==> src/rtl/mult_pkg.sv <==
// Shared definitions for the shift-and-add multiplier: default sizing and FSM states.
package mult_pkg;

  localparam int DEF_WIDTH = 32;
  localparam int DEF_CNT_W = 6;

  typedef enum logic [1:0] {
    ST_IDLE = 2'd0,
    ST_RUN  = 2'd1,
    ST_SIGN = 2'd2,
    ST_DONE = 2'd3
  } state_t;

endpackage

==> src/rtl/mult_unit_if.sv <==
// Request/result bundle between the ID/EX operand stage and the multiplier.
interface mult_unit_if #(
  parameter int WIDTH = 32
);

  logic             start;
  logic             is_signed;
  logic [WIDTH-1:0] a;
  logic [WIDTH-1:0] b;
  logic             busy;
  logic             done;
  logic [WIDTH-1:0] hi;
  logic [WIDTH-1:0] lo;

  // Operand side drives the request and observes the result.
  modport master (
    output start, is_signed, a, b,
    input  busy, done, hi, lo
  );

  // Multiplier side consumes the request and drives the result.
  modport slave (
    input  start, is_signed, a, b,
    output busy, done, hi, lo
  );

endinterface

==> src/rtl/mult_add_stage.sv <==
// One partial-product step: WIDTH-bit ripple adder returning {carry, sum}.
module mult_add_stage #(
  parameter int WIDTH = 32
) (
  input  logic [WIDTH-1:0] i_acc,
  input  logic [WIDTH-1:0] i_addend,
  output logic [WIDTH:0]   o_sum
);

  logic [WIDTH:0] w_carry;

  assign w_carry[0] = 1'b0;

  // Chain of full-adder cells, carry rippling from bit 0 upward.
  for (genvar g = 0; g < WIDTH; g++) begin : g_fa
    assign o_sum[g]       = i_acc[g] ^ i_addend[g] ^ w_carry[g];
    assign w_carry[g + 1] = (i_acc[g] & i_addend[g]) |
                            (w_carry[g] & (i_acc[g] ^ i_addend[g]));
  end

  assign o_sum[WIDTH] = w_carry[WIDTH];

endmodule

==> src/rtl/mult_unit.sv <==
// Multi-cycle MULT/MULTU unit: magnitudes are multiplied by shift-and-add,
// one partial product per clock, and the sign is applied in a final step.
module mult_unit
  import mult_pkg::*;
#(
  parameter int WIDTH = DEF_WIDTH,
  parameter int CNT_W = DEF_CNT_W
) (
  input logic       clk,
  input logic       rst,
  mult_unit_if.slave bus
);

  localparam logic [CNT_W-1:0] LAST_CNT = CNT_W'(WIDTH - 1);

  state_t             r_state;
  logic [WIDTH-1:0]   r_mag_a;
  logic               r_neg;
  // The carry of each add lands in the MSB after the shift, so the
  // accumulator's extra top bit is always zero and is not stored.
  logic [WIDTH-1:0]   r_acc;
  logic [WIDTH-1:0]   r_mplr;
  logic [CNT_W-1:0]   r_count;
  logic               r_busy;
  logic               r_done;
  logic [WIDTH-1:0]   r_hi;
  logic [WIDTH-1:0]   r_lo;

  logic [WIDTH-1:0]   w_mag_a;
  logic [WIDTH-1:0]   w_mag_b;
  logic [WIDTH-1:0]   w_addend;
  logic [WIDTH:0]     w_sum;
  logic [2*WIDTH-1:0] w_raw;
  logic [2*WIDTH-1:0] w_prod;

  // Operand magnitudes; the most-negative value maps to 2^(WIDTH-1) unsigned.
  always_comb begin
    w_mag_a = bus.a;
    w_mag_b = bus.b;
    if (bus.is_signed && bus.a[WIDTH-1]) begin
      w_mag_a = ~bus.a + {{(WIDTH-1){1'b0}}, 1'b1};
    end else begin
      w_mag_a = bus.a;
    end
    if (bus.is_signed && bus.b[WIDTH-1]) begin
      w_mag_b = ~bus.b + {{(WIDTH-1){1'b0}}, 1'b1};
    end else begin
      w_mag_b = bus.b;
    end
  end

  // Multiplicand is added only when the current multiplier bit is set.
  always_comb begin
    w_addend = '0;
    if (r_mplr[0]) begin
      w_addend = r_mag_a;
    end else begin
      w_addend = '0;
    end
  end

  mult_add_stage #(.WIDTH(WIDTH)) u_add (
    .i_acc    (r_acc),
    .i_addend (w_addend),
    .o_sum    (w_sum)
  );

  // Final sign fix-up of the unsigned product.
  always_comb begin
    w_raw  = {r_acc, r_mplr};
    w_prod = w_raw;
    if (r_neg) begin
      w_prod = ~w_raw + {{(2*WIDTH-1){1'b0}}, 1'b1};
    end else begin
      w_prod = w_raw;
    end
  end

  // Control FSM with datapath registers and registered flags/results.
  always_ff @(posedge clk) begin
    if (rst) begin
      r_state <= ST_IDLE;
      r_mag_a <= '0;
      r_neg   <= 1'b0;
      r_acc   <= '0;
      r_mplr  <= '0;
      r_count <= '0;
      r_busy  <= 1'b0;
      r_done  <= 1'b0;
      r_hi    <= '0;
      r_lo    <= '0;
    end else begin
      case (r_state)
        ST_IDLE, ST_DONE: begin
          r_done <= 1'b0;
          if (bus.start) begin
            r_mag_a <= w_mag_a;
            r_mplr  <= w_mag_b;
            r_neg   <= bus.is_signed & (bus.a[WIDTH-1] ^ bus.b[WIDTH-1]);
            r_acc   <= '0;
            r_count <= '0;
            r_busy  <= 1'b1;
            r_state <= ST_RUN;
          end else begin
            r_busy  <= 1'b0;
            r_state <= ST_IDLE;
          end
        end
        ST_RUN: begin
          // Shift {carry, sum, mplr} right by one place.
          r_acc   <= w_sum[WIDTH:1];
          r_mplr  <= {w_sum[0], r_mplr[WIDTH-1:1]};
          r_count <= r_count + {{(CNT_W-1){1'b0}}, 1'b1};
          if (r_count == LAST_CNT) begin
            r_state <= ST_SIGN;
          end else begin
            r_state <= ST_RUN;
          end
        end
        ST_SIGN: begin
          r_hi    <= w_prod[2*WIDTH-1:WIDTH];
          r_lo    <= w_prod[WIDTH-1:0];
          r_busy  <= 1'b0;
          r_done  <= 1'b1;
          r_state <= ST_DONE;
        end
        default: begin
          r_busy  <= 1'b0;
          r_done  <= 1'b0;
          r_state <= ST_IDLE;
        end
      endcase
    end
  end

  assign bus.busy = r_busy;
  assign bus.done = r_done;
  assign bus.hi   = r_hi;
  assign bus.lo   = r_lo;

endmodule

==> src/flat_wrapper.sv <==
// flat-port wrapper written by rule: the top's interface ports become plain ports
module mult_unit_flat import mult_pkg::*;
#(
  parameter int WIDTH = DEF_WIDTH,
  parameter int CNT_W = DEF_CNT_W
)
  (clk, rst, bus_start, bus_is_signed, bus_a, bus_b, bus_busy, bus_done, bus_hi, bus_lo);
  mult_unit_if #(.WIDTH(WIDTH)) bus_i ();
  input logic clk;
  input logic rst;
  input wire logic [$bits(bus_i.start)-1:0] bus_start;
  input wire logic [$bits(bus_i.is_signed)-1:0] bus_is_signed;
  input wire logic [$bits(bus_i.a)-1:0] bus_a;
  input wire logic [$bits(bus_i.b)-1:0] bus_b;
  output wire logic [$bits(bus_i.busy)-1:0] bus_busy;
  output wire logic [$bits(bus_i.done)-1:0] bus_done;
  output wire logic [$bits(bus_i.hi)-1:0] bus_hi;
  output wire logic [$bits(bus_i.lo)-1:0] bus_lo;
  assign bus_i.start = bus_start;
  assign bus_i.is_signed = bus_is_signed;
  assign bus_i.a = bus_a;
  assign bus_i.b = bus_b;
  assign bus_busy = bus_i.busy;
  assign bus_done = bus_i.done;
  assign bus_hi = bus_i.hi;
  assign bus_lo = bus_i.lo;
  mult_unit #(.WIDTH(WIDTH), .CNT_W(CNT_W)) u_core (.clk(clk), .rst(rst), .bus(bus_i));
endmodule
==> config.mk <==
export PLATFORM = ihp-sg13g2
export DESIGN_NAME = mult_unit_flat
export DESIGN_NICKNAME = d
export VERILOG_FILES = /design/src/rtl/mult_pkg.sv /design/src/rtl/mult_unit_if.sv /design/src/rtl/mult_add_stage.sv /design/src/rtl/mult_unit.sv /design/src/flat_wrapper.sv
export SDC_FILE = /design/constraint.sdc
export NUM_CORES = 1
export LEC_CHECK = 0
export BUFFER_PORTS_ARGS = -buffer_cell sg13g2_buf_4
export CORE_UTILIZATION = 61
export CTS_BUF_LIST = sg13g2_buf_2
export CTS_CLUSTER_SIZE = 5
export DETAILED_ROUTE_END_ITERATION = 10
export PLACE_DENSITY = 0.89
export SLEW_MARGIN = 20
export SYNTH_ARGS = -nofsm -noshare
export SYNTH_HDL_FRONTEND = slang
export SYNTH_SLANG_ARGS = --single-unit
==> constraint.sdc <==
create_clock -name clk -period 3.65 [get_ports clk]
set_clock_uncertainty 0.05 [all_clocks]
set_input_delay 0.365 -clock clk [delete_from_list [all_inputs] [get_ports clk]]
set_output_delay 0.365 -clock clk [all_outputs]
set_load 0.02 [all_outputs]
==> flow_summary.json, run 1 <==
{
  "synth_seq_cells": 171,
  "grt_pass1_wl_um": 72300,
  "via_count": 11612,
  "finalHoldViolations": 0,
  "cts_buffers": 49,
  "synth_compound_area_share_pct": 16.3,
  "dieArea_mm2": 0.0498,
  "antenna_found_initial": 0,
  "clkTransAtPathRegs_ps": 70,
  "nets": 2017,
  "slew_viol_final": 0,
  "grt_util_metal4_pct": 0.0436,
  "drc_errors": 0,
  "grt_max_degree": 17,
  "rows": 49,
  "grt_pass1_vias": 11328,
  "dpl_cell_area_mm2": 0.0246,
  "crit_fanout": 6,
  "post-dp-hpwl_um": 36700,
  "vias_per_cell": 5.93,
  "wl_um": 45700,
  "ys.warnings.count": 1,
  "synthMuxAreaShare_pct": 0.0840,
  "worstMarginPinSlew_ps": 407,
  "grt-busiest-layer": "Metal2",
  "hold_slack_ps": 86.0,
  "slew_headroom_pct": 83.8,
  "ys_seq_area_share_pct": 38.8,
  "fp.dieH_um": 223,
  "cts_tree": "built",
  "instances_no_fill": 1958,
  "setup_viol": 0,
  "required_ps": 3910,
  "grt_usage_pct": 11.9,
  "first_pass_iters": 4,
  "final_common_cell": "nor2_1",
  "ctsHtreeMaxLevel": 5,
  "cap_violations": 0,
  "violations": "max-fanout violations",
  "finalCritPeriodShare_pct": 96.1,
  "clk_path_buf_depth": 3,
  "initial_core_util_pct": 62.2,
  "peakVddDrop_v": 0.00448,
  "yosys.area_share.simple_pct": 26.1,
  "synth_cell_types": 30,
  "portBuffers": 133,
  "cts-root-buf": "buf_2",
  "min_period_ps": 3510,
  "p_per_area_mw_per_mm2": 151,
  "drive_gt1_share_pct": 9.70,
  "drtIter0Drc": 772,
  "wl_metal2_um": 21200,
  "p_leak_nw": 717,
  "worstSetupPathType": "reg -> reg",
  "placed_cells": 1881,
  "fill_cells": 1671,
  "wire_per_inst_um": 23.4,
  "wl_metal4_um": 2060,
  "fp.dieW_um": 223,
  "cts_sinks": 171,
  "synthFlopType": "dfrbpq_1",
  "syn_area_per_cell_um2": 13.5,
  "wl_metal3_um": 22400,
  "gr-total-overflow": 0,
  "coreArea_mm2": 0.0348,
  "ant_nets": 0,
  "num_antenna_cells": 0,
  "synth_comb_area_leader": "simple AND/OR/NAND/NOR gates",
  "cp-end-kind": "flop",
  "drv_fanout": 1,
  "fmax_mhz": 285,
  "final_area_mm2": 0.0253,
  "clk_latency_ps": 470,
  "worstPathArrival_ps": 3770,
  "final_cell_mix": "237 x nor2_1, 171 x dfrbpq_1, 171 x tiehi",
  "use_metal3_pct": 21.0,
  "crit_path_start_kind": "flop",
  "use_metal2_pct": 27.3,
  "area_delta_synth_final_pct": 16.9,
  "n_tap_cell": 0,
  "gp_congestion": 0.524,
  "status": "finished with violations",
  "syn_inst": 1598,
  "min_path_type": "in -> reg",
  "syn_area_mm2": 0.0216,
  "synthXorXnorAreaFrac_pct": 11.7,
  "io_pins": 134
}
[kinds of logic (layout without fill, tap and decap cells)]
kind of cell / Yosys count / after routing
other: 1 / 171
flip-flops: 171 / 171
XOR/XNOR: 174 / 174
multiplexers: 1 / 1
AND/OR/NAND/NOR: 672 / 672
AO/OA/AOI/OAI: 362 / 362
buffers and inverters: 217 / 407
[registers in the layout, indices dropped and copies added, names as in the netlist]
| signal | cells |
|---|---|
| u_core.bus.lo | 32 |
| u_core.bus.busy | 1 |
| u_core.r_acc | 32 |
| u_core.r_state | 2 |
| u_core.r_count | 6 |
| u_core.bus.done | 1 |
| u_core.r_neg | 1 |
| u_core.r_mag_a | 32 |
| u_core.r_mplr | 32 |
| u_core.bus.hi | 32 |
[layout make-up]
cell class	count	area (um2)	area share, %
Clock buffer	49	445	1.76
Clock inverter	11	59.9	0.237
Multi-Input combinational cell	1209	11700	46.4
Timing Repair Buffer	295	3130	12.4
Sequential cell	171	8380	33.2
Tie cell	171	1240	4.91
Inverter	52	283	1.12
[power by group]
part           internal [mW]  total (mW)  switching [mW]
combinational          0.172       0.427           0.254
sequential              2.58        2.64          0.0550
clock                  0.275       0.740           0.465
[synth_stat cells, drive strengths merged, types with 11 or more instances]
| cell | number | area [um2] |
|---|---|---|
| a21o | 17 | 216 |
| a21oi | 117 | 1060 |
| a22oi | 78 | 846 |
| and2 | 27 | 245 |
| and3 | 12 | 152 |
| buf | 165 | 1220 |
| dfrbpq | 171 | 8380 |
| inv | 52 | 283 |
| nand2 | 155 | 1120 |
| nand2b | 18 | 163 |
| nand3 | 32 | 290 |
| nand4 | 14 | 152 |
| nor2 | 237 | 1720 |
| nor2b | 20 | 181 |
| nor3 | 95 | 862 |
| nor4 | 11 | 152 |
| o21ai | 141 | 1280 |
| or2 | 21 | 191 |
| or4 | 11 | 160 |
| xnor2 | 131 | 1900 |
| xor2 | 43 | 624 |
[routing by layer]
metal | share of wire [%] | vias to the layer above
Metal3 | 49 | 430
Metal2 | 46 | 5159
Metal4 | 4.5 | 7
Metal5 | 0.16 | -
Metal1 | - | 6016
[per-stage QoR]
| stage | total power [mW] | setup slack [ps] | utilization (%) | setup TNS, ps |
|---|---|---|---|---|
| 2_1_floorplan | 2.95 | 366 | - | 0 |
| 3_3_place_gp | 3.07 | 265 | 70.8 | 0 |
| 3_5_place_dp | 3.09 | 122 | 70.8 | 0 |
| 4_1_cts | 3.78 | 36.6 | 72.3 | 0 |
| 5_1_grt | 3.94 | -80.4 | 72.7 | -106 |
| 6_report | 3.80 | 142 | 72.7 | 0 |
[path summary, 6_finish.rpt]
check | from | end | slack [ps] | cells past startpoint
worst max-delay path | u_core.r_mplr[1]$_SDFFE_PP0P_ | u_core.bus.hi[31]$_SDFFE_PP0P_ | 140 | 18
worst min-delay path | bus_a[0] | u_core.r_mag_a[0]$_SDFFE_PP0P_ | 90 | 3
worst max register to register | u_core.r_mplr[1]$_SDFFE_PP0P_ | u_core.bus.hi[31]$_SDFFE_PP0P_ | 140 | 18
worst min register to register | u_core.bus.lo[8]$_SDFFE_PP0P_ | u_core.bus.lo[8]$_SDFFE_PP0P_ | 270 | 2
[worst max-delay path, cell delays in order, from the launching register on]
cell and delay (ps):
dfrbpq_1 250, or4_1 260, nor4_2 170, nand4_1 130, buf_2 120, nor4_2 130
nand4_1 210, nor4_2 190, nand4_1 220, or4_1 260, or4_1 260, nand3b_1 170
or3_1 200, or4_1 180, or2_1 140, or3_1 150, o21ai_1 110, xnor2_1 110
a21oi_1 70
[timing repair]
item                       4_1_cts  5_1_grt
hold endpoints to repair         1        1
gates resized for setup          0        1
hold buffers                     1        1
setup buffers                    0       15
setup endpoints to repair        0        8
Power figures use the tool's default switching activity.
==> inputs of run 2 (changes only) <==
- ABC_AREA: not set -> 1
- GPL_ROUTABILITY_DRIVEN: not set -> 0
- PLACE_DENSITY: 0.89 -> 0.9
==> run 2 against run 1 <==
  * Sequential cell count unchanged
  * Register-to-register slack worse by 670 ps
  * Total power about the same
  * Hold slack lost 12 ps
  * Synthesized area fell by 9.8%
  * Utilization rose by 4.8 points
  * Sequential power about the same
  * Highest routed layer unchanged
  * Count of clock-buffer cells in the layout unchanged
  * The flow finishes with violations (max-fanout violations, negative setup slack)
  * Fmax fell by 16%
  * Critical path depth increased by 28
  * Largest power group unchanged
  * Combinational power is 1% higher
  * Clock power is essentially flat
==> flow_summary.json, run 2 <==
{
  "status": "finished with violations",
  "violations": "max-fanout violations, negative setup slack",
  "n_tap_cell": 0,
  "ctsHtreeMaxLevel": 5,
  "setup_viol": 26,
  "drv_fanout": 1,
  "worstMarginPinSlew_ps": 341,
  "ys_seq_area_share_pct": 43.0,
  "final_common_cell": "a21oi_1",
  "slew_headroom_pct": 86.4,
  "p_per_area_mw_per_mm2": 158,
  "initial_core_util_pct": 63.0,
  "fin_ws_ps": -528,
  "final_area_mm2": 0.0240,
  "grt_usage_pct": 11.6,
  "cap_violations": 0,
  "fp.dieW_um": 214,
  "critPathMaxStageDelay_ps": 200,
  "synth_cell_types": 34,
  "post-dp-hpwl_um": 31900,
  "crit_fanout": 3,
  "clk_path_buf_depth": 3,
  "finalHoldViolations": 0,
  "required_ps": 3930,
  "dieArea_mm2": 0.0457,
  "fmax_mhz": 239,
  "cp-end-kind": "flop",
  "via_count": 10701,
  "grt_pass1_wl_um": 63400,
  "r2r-start": "u_core.r_mplr[2]$_SDFFE_PP0P_",
  "antenna_found_initial": 0,
  "syn_area_mm2": 0.0195,
  "cts_buffers": 49,
  "drtIter0Drc": 655,
  "ys.warnings.count": 1,
  "rsz0062_at_grt": "true",
  "first_pass_iters": 5,
  "io_pins": 134,
  "cts-root-buf": "buf_2",
  "cts_tree": "built",
  "ys_top_cells_by_count": "246 x a21oi_1, 188 x nand2_1, 187 x o21ai_1, 171 x dfrbpq_1, 84 x inv_1",
  "cts_sinks": 171,
  "drc_errors": 0,
  "r2r_end": "u_core.bus.hi[31]$_SDFFE_PP0P_",
  "min_period_ps": 4180,
  "fill_cells": 1332,
  "grt_max_degree": 17,
  "syn_area_per_cell_um2": 14.3,
  "synthMostInstantiatedCell": "a21oi_1",
  "nets": 1919,
  "synth_area_leaders": "dfrbpq_1 43%, a21oi_1 11%, o21ai_1 8.7%",
  "grt_pass1_vias": 10111,
  "ant_nets": 0,
  "setup-tns-final_ps": -6750,
  "num_antenna_cells": 0,
  "synthFlopType": "dfrbpq_1",
  "gr-total-overflow": 0,
  "p_leak_nw": 584,
  "peakVddDrop_v": 0.00264,
  "slew_viol_final": 0,
  "min_to": "u_core.r_mplr[31]$_SDFFE_PP0P_",
  "wl_um": 40700,
  "vias_per_cell": 5.75,
  "dpl_cell_area_mm2": 0.0231,
  "hold_start": "bus_b[31]",
  "instances_no_fill": 1860,
  "rows": 46,
  "r2r_cells": 46,
  "clk_latency_ps": 470,
  "drive_gt1_share_pct": 16.2,
  "cpMaxStageDelayCell": "dfrbpq_1",
  "coreArea_mm2": 0.0310,
  "yosys.area.top_type_share_pct": 43.0,
  "area_delta_synth_final_pct": 23.1,
  "placed_cells": 1763,
  "ff2ff_setup_slack_ps": -530,
  "whs_path_depth": 3,
  "wire_per_inst_um": 21.9,
  "fp.dieH_um": 214,
  "final_cell_mix": "238 x a21oi_1, 220 x buf_1, 187 x o21ai_1",
  "finalCritPeriodShare_pct": 114,
  "worstSetupPathType": "reg -> reg",
  "clkTransAtPathRegs_ps": 70,
  "crit_path_start_kind": "flop",
  "syn_inst": 1363,
  "synth_top_area_cell": "dfrbpq_1",
  "worstPathArrival_ps": 4460,
  "postLayoutCoreUtil_pct": 77.5,
  "min_path_type": "in -> reg",
  "synth_seq_cells": 171,
  "portBuffers": 133
}
run 2: changes by cell type after synthesis, sizes merged, moves of 22 or more:
cell   previous run  this run
and2             27         0
inv              52        92
xor2             43        21
nor2            237        87
nand2           155       214
o21ai           141       187
nor3             95        19
buf             165        92
a22oi            78        30
xnor2           131        80
a21oi           117       250
run 2: power breakdown:
part | internal, mW | switching (mW)
Sequential | 2.59 | 0.0401
Combinational | 0.175 | 0.258
Clock | 0.275 | 0.463
run 2: worst max path at each step:
stage                                       start  slack (ps)                        endpoint
floorplan           u_core.r_mplr[0]$_SDFFE_PP0P_        -430  u_core.bus.hi[31]$_SDFFE_PP0P_
global placement    u_core.r_mplr[0]$_SDFFE_PP0P_        -210  u_core.bus.hi[29]$_SDFFE_PP0P_
detailed placement  u_core.r_mplr[0]$_SDFFE_PP0P_        -430   u_core.r_acc[31]$_SDFFE_PP0P_
CTS                 u_core.r_mplr[2]$_SDFFE_PP0P_        -410  u_core.bus.hi[31]$_SDFFE_PP0P_
global route        u_core.r_mplr[0]$_SDFFE_PP0P_        -850  u_core.bus.hi[31]$_SDFFE_PP0P_
finish              u_core.r_mplr[2]$_SDFFE_PP0P_        -530  u_core.bus.hi[31]$_SDFFE_PP0P_
run 2: final cells by class:
class	count	area [um2]	area share [%]
Timing Repair Buffer	360	3660	15.2
Sequential cell	171	8380	34.9
Multi-Input combinational cell	1006	9690	40.4
Clock inverter	11	59.9	0.249
Inverter	92	532	2.21
Clock buffer	49	445	1.85
Tie cell	171	1240	5.17
run 2: metrics by stage:
stage	power, mW	worst slack [ps]	hold slack [ps]
after floorplan	2.95	-426	212
after global placement	3.07	-210	221
after detailed placement	3.08	-431	225
after CTS	3.78	-409	21.8
after global routing	3.93	-853	8.84
final	3.80	-528	74.3
run 2: kinds of logic after synthesis:
group	count (synthesis)	share of synthesized area (%)
AND/OR/NAND/NOR	437	18.9
buffers and inverters	185	8.40
other	1	0.0372
XOR/XNOR	101	7.52
AO/OA/AOI/OAI	468	22.2
flip-flops	171	43.0
run 2: critical path, delay by kind of cell (launching register included):
family	cells	cell delay [ps]
buf+inv	7	280
xor+xnor	1	120
flops	1	200
simple gates	32	2920
compound gates	6	500
run 2: what timing repair did:
item                                    CTS  global route
hold endpoints to repair                  2             1
hold buffers                              1             1
pin swaps                                 4            13
endpoints found under the setup margin   23            32
gates resized for setup                  19            13
setup buffers                            13            26
run 2: layer usage:
metal   wire [um]  GRT usage, %  share of wire, %
Metal5         32             0             0.079
Metal4       2520         0.445               6.2
Metal3      16800          17.5                41
Metal2      21300          29.8                52
==> inputs of run 3 (changes only) <==
- CELL_PAD_IN_SITES_DETAIL_PLACEMENT: not set -> 0
- CELL_PAD_IN_SITES_GLOBAL_PLACEMENT: not set -> 1
- CORE_MARGIN: not set -> 25
- CORE_UTILIZATION: 61 -> 47
- PLACE_DENSITY: 0.9 -> 0.89
==> run 3 against run 2 <==
  * The flow still finishes with violations (max-fanout violations, negative setup slack)
  * Routed wire length increased by 3.3%
  * First-iteration DRC count decreased by 24%
  * Non-clock buffer count increased by 19
==> flow_summary.json, run 3 (synthesis results as in run 2) <==
{
  "status": "finished with violations",
  "violations": "max-fanout violations, negative setup slack",
  "cp-end-kind": "flop",
  "r2r_end": "u_core.bus.hi[29]$_SDFFE_PP0P_",
  "vias_per_cell": 5.47,
  "n_tap_cell": 0,
  "post-dp-hpwl_um": 33100,
  "peakVddDrop_v": 0.00576,
  "dpl_cell_area_mm2": 0.0232,
  "clkTransAtPathRegs_ps": 70,
  "drive_gt1_share_pct": 16.6,
  "worstMarginPinSlew_ps": 411,
  "cap_violations": 0,
  "setup-tns-final_ps": -8590,
  "ant_nets": 0,
  "drv_fanout": 1,
  "cp.buffers_inverters": 9,
  "cts_buffers": 49,
  "via_count": 10279,
  "p_per_area_mw_per_mm2": 157,
  "fill_cells": 2337,
  "cts_tree": "built",
  "finalCritPeriodShare_pct": 118,
  "min_period_ps": 4320,
  "initial_core_util_pct": 47.9,
  "grt_usage_pct": 8.50,
  "use_metal2_pct": 21.3,
  "clk_path_buf_depth": 3,
  "num_antenna_cells": 0,
  "final_cell_mix": "241 x a21oi_1, 227 x buf_1, 187 x o21ai_1",
  "finalHoldViolations": 0,
  "drtIter0Drc": 498,
  "cts_sinks": 171,
  "cp.depth": 47,
  "grt_util_metal4_pct": 0.207,
  "io_pins": 134,
  "p_leak_nw": 1130,
  "required_ps": 3910,
  "grt_pass1_vias": 10234,
  "clk_latency_ps": 460,
  "cts-root-buf": "buf_2",
  "gr-total-overflow": 0,
  "grt_pass1_wl_um": 65500,
  "cpMaxStageDelayCell": "dfrbpq_2",
  "slew_viol_final": 0,
  "coreArea_mm2": 0.0407,
  "min_to": "u_core.r_mag_a[18]$_SDFFE_PP0P_",
  "rows": 53,
  "power_mw": 3.80,
  "min_path_type": "in -> reg",
  "setup_viol": 24,
  "final_common_cell": "a21oi_1",
  "ff2ff_setup_slack_ps": -670,
  "hold_slack_ps": 64.7,
  "first_pass_iters": 4,
  "r2r_cells": 47,
  "dp_slack_ps": -442,
  "grt_max_degree": 17,
  "wl_um": 42100,
  "cp_top_family": "simple AND/OR/NAND/NOR gates",
  "worstSetupPathType": "reg -> reg",
  "drc_errors": 0,
  "fin_ws_ps": -672,
  "crit_fanout": 2,
  "rsz0062_at_grt": "true",
  "fp.dieH_um": 254,
  "fmax_mhz": 231,
  "ctsHtreeMaxLevel": 5,
  "dieArea_mm2": 0.0644,
  "nets": 1938,
  "slew_headroom_pct": 83.6,
  "worstPathArrival_ps": 4580,
  "wire_per_inst_um": 22.4,
  "r2r-start": "u_core.r_mplr[0]$_SDFFE_PP0P_",
  "use_metal3_pct": 13.4,
  "fp.dieW_um": 254,
  "hold_start": "bus_a[18]",
  "antenna_found_initial": 0,
  "area_delta_synth_final_pct": 24.1,
  "portBuffers": 133,
  "grt-busiest-layer": "Metal2",
  "final_area_mm2": 0.0242,
  "whs_path_depth": 3,
  "crit_path_start_kind": "flop",
  "critPathMaxStageDelay_ps": 220
}
-- run 3: cell count changes in the layout (fill, tap and decap cells not counted), sizes merged --
| cell | change |
|---|---|
| buf | +18 |
| dlygate4sd3 | +1 |
-- run 3: how the worst max path moves through the flow --
stage | from | endpoint | slack, ps
after detailed placement | u_core.r_mplr[1]$_SDFFE_PP0P_ | u_core.bus.hi[29]$_SDFFE_PP0P_ | -440
after floorplan | u_core.r_mplr[0]$_SDFFE_PP0P_ | u_core.bus.hi[31]$_SDFFE_PP0P_ | -430
final | u_core.r_mplr[0]$_SDFFE_PP0P_ | u_core.bus.hi[29]$_SDFFE_PP0P_ | -670
after global routing | u_core.r_mplr[0]$_SDFFE_PP0P_ | u_core.bus.hi[29]$_SDFFE_PP0P_ | -1030
after global placement | u_core.r_mplr[2]$_SDFFE_PP0P_ | u_core.bus.hi[29]$_SDFFE_PP0P_ | -260
after CTS | u_core.r_mplr[0]$_SDFFE_PP0P_ | u_core.bus.hi[29]$_SDFFE_PP0P_ | -420
-- run 3: routing by layer --
| layer | vias up | share of wire [%] | wire [um] |
|---|---|---|---|
| Metal3 | 214 | 43 | 18100 |
| Metal1 | 5554 | - | - |
| Metal5 | - | 0 | 0 |
| Metal2 | 4511 | 53 | 22400 |
| Metal4 | 0 | 3.8 | 1600 |
-- run 3: metrics by stage --
step           std cells  utilization [%]
2_1_floorplan       1533                -
3_3_place_gp        1775             56.9
3_5_place_dp        1775             56.9
4_1_cts             1871             59.0
5_1_grt             1879             59.5
6_report            1879             59.5
-- run 3: cell type report --
cell class | count | area [um2] | area share [%]
multi-input cells | 1006 | 9680 | 40.0
flip-flops and latches | 171 | 8380 | 34.6
repair buffers | 379 | 3860 | 15.9
tie cells | 171 | 1240 | 5.13
inverters | 92 | 533 | 2.20
clock buffers | 49 | 445 | 1.84
clock inverters | 11 | 59.9 | 0.247
-- run 3: worst reg2reg max path: cells and delay by family (launching register included) --
family / cells / stage delay (ps)
DFF: 1 / 220
xor gates and xnor gates: 1 / 120
AOI/OAI and AO/OA: 5 / 420
buffers and inverters: 9 / 450
and+or+nand+nor: 32 / 2920
-- run 3: repair_timing --
action                     in CTS  in global routing
pin swaps                       2                 15
hold buffers                    0                  3
resized for setup              21                 20
hold endpoints to repair        0                  3
setup endpoints to repair      22                 30
setup buffers                  36                 16
-- run 3: power breakdown --
| part | switching [mW] | internal, mW |
|---|---|---|
| Sequential | 0.0372 | 2.59 |
| Combinational | 0.256 | 0.180 |
| Clock | 0.457 | 0.275 |
| Total | 0.750 | 3.05 |
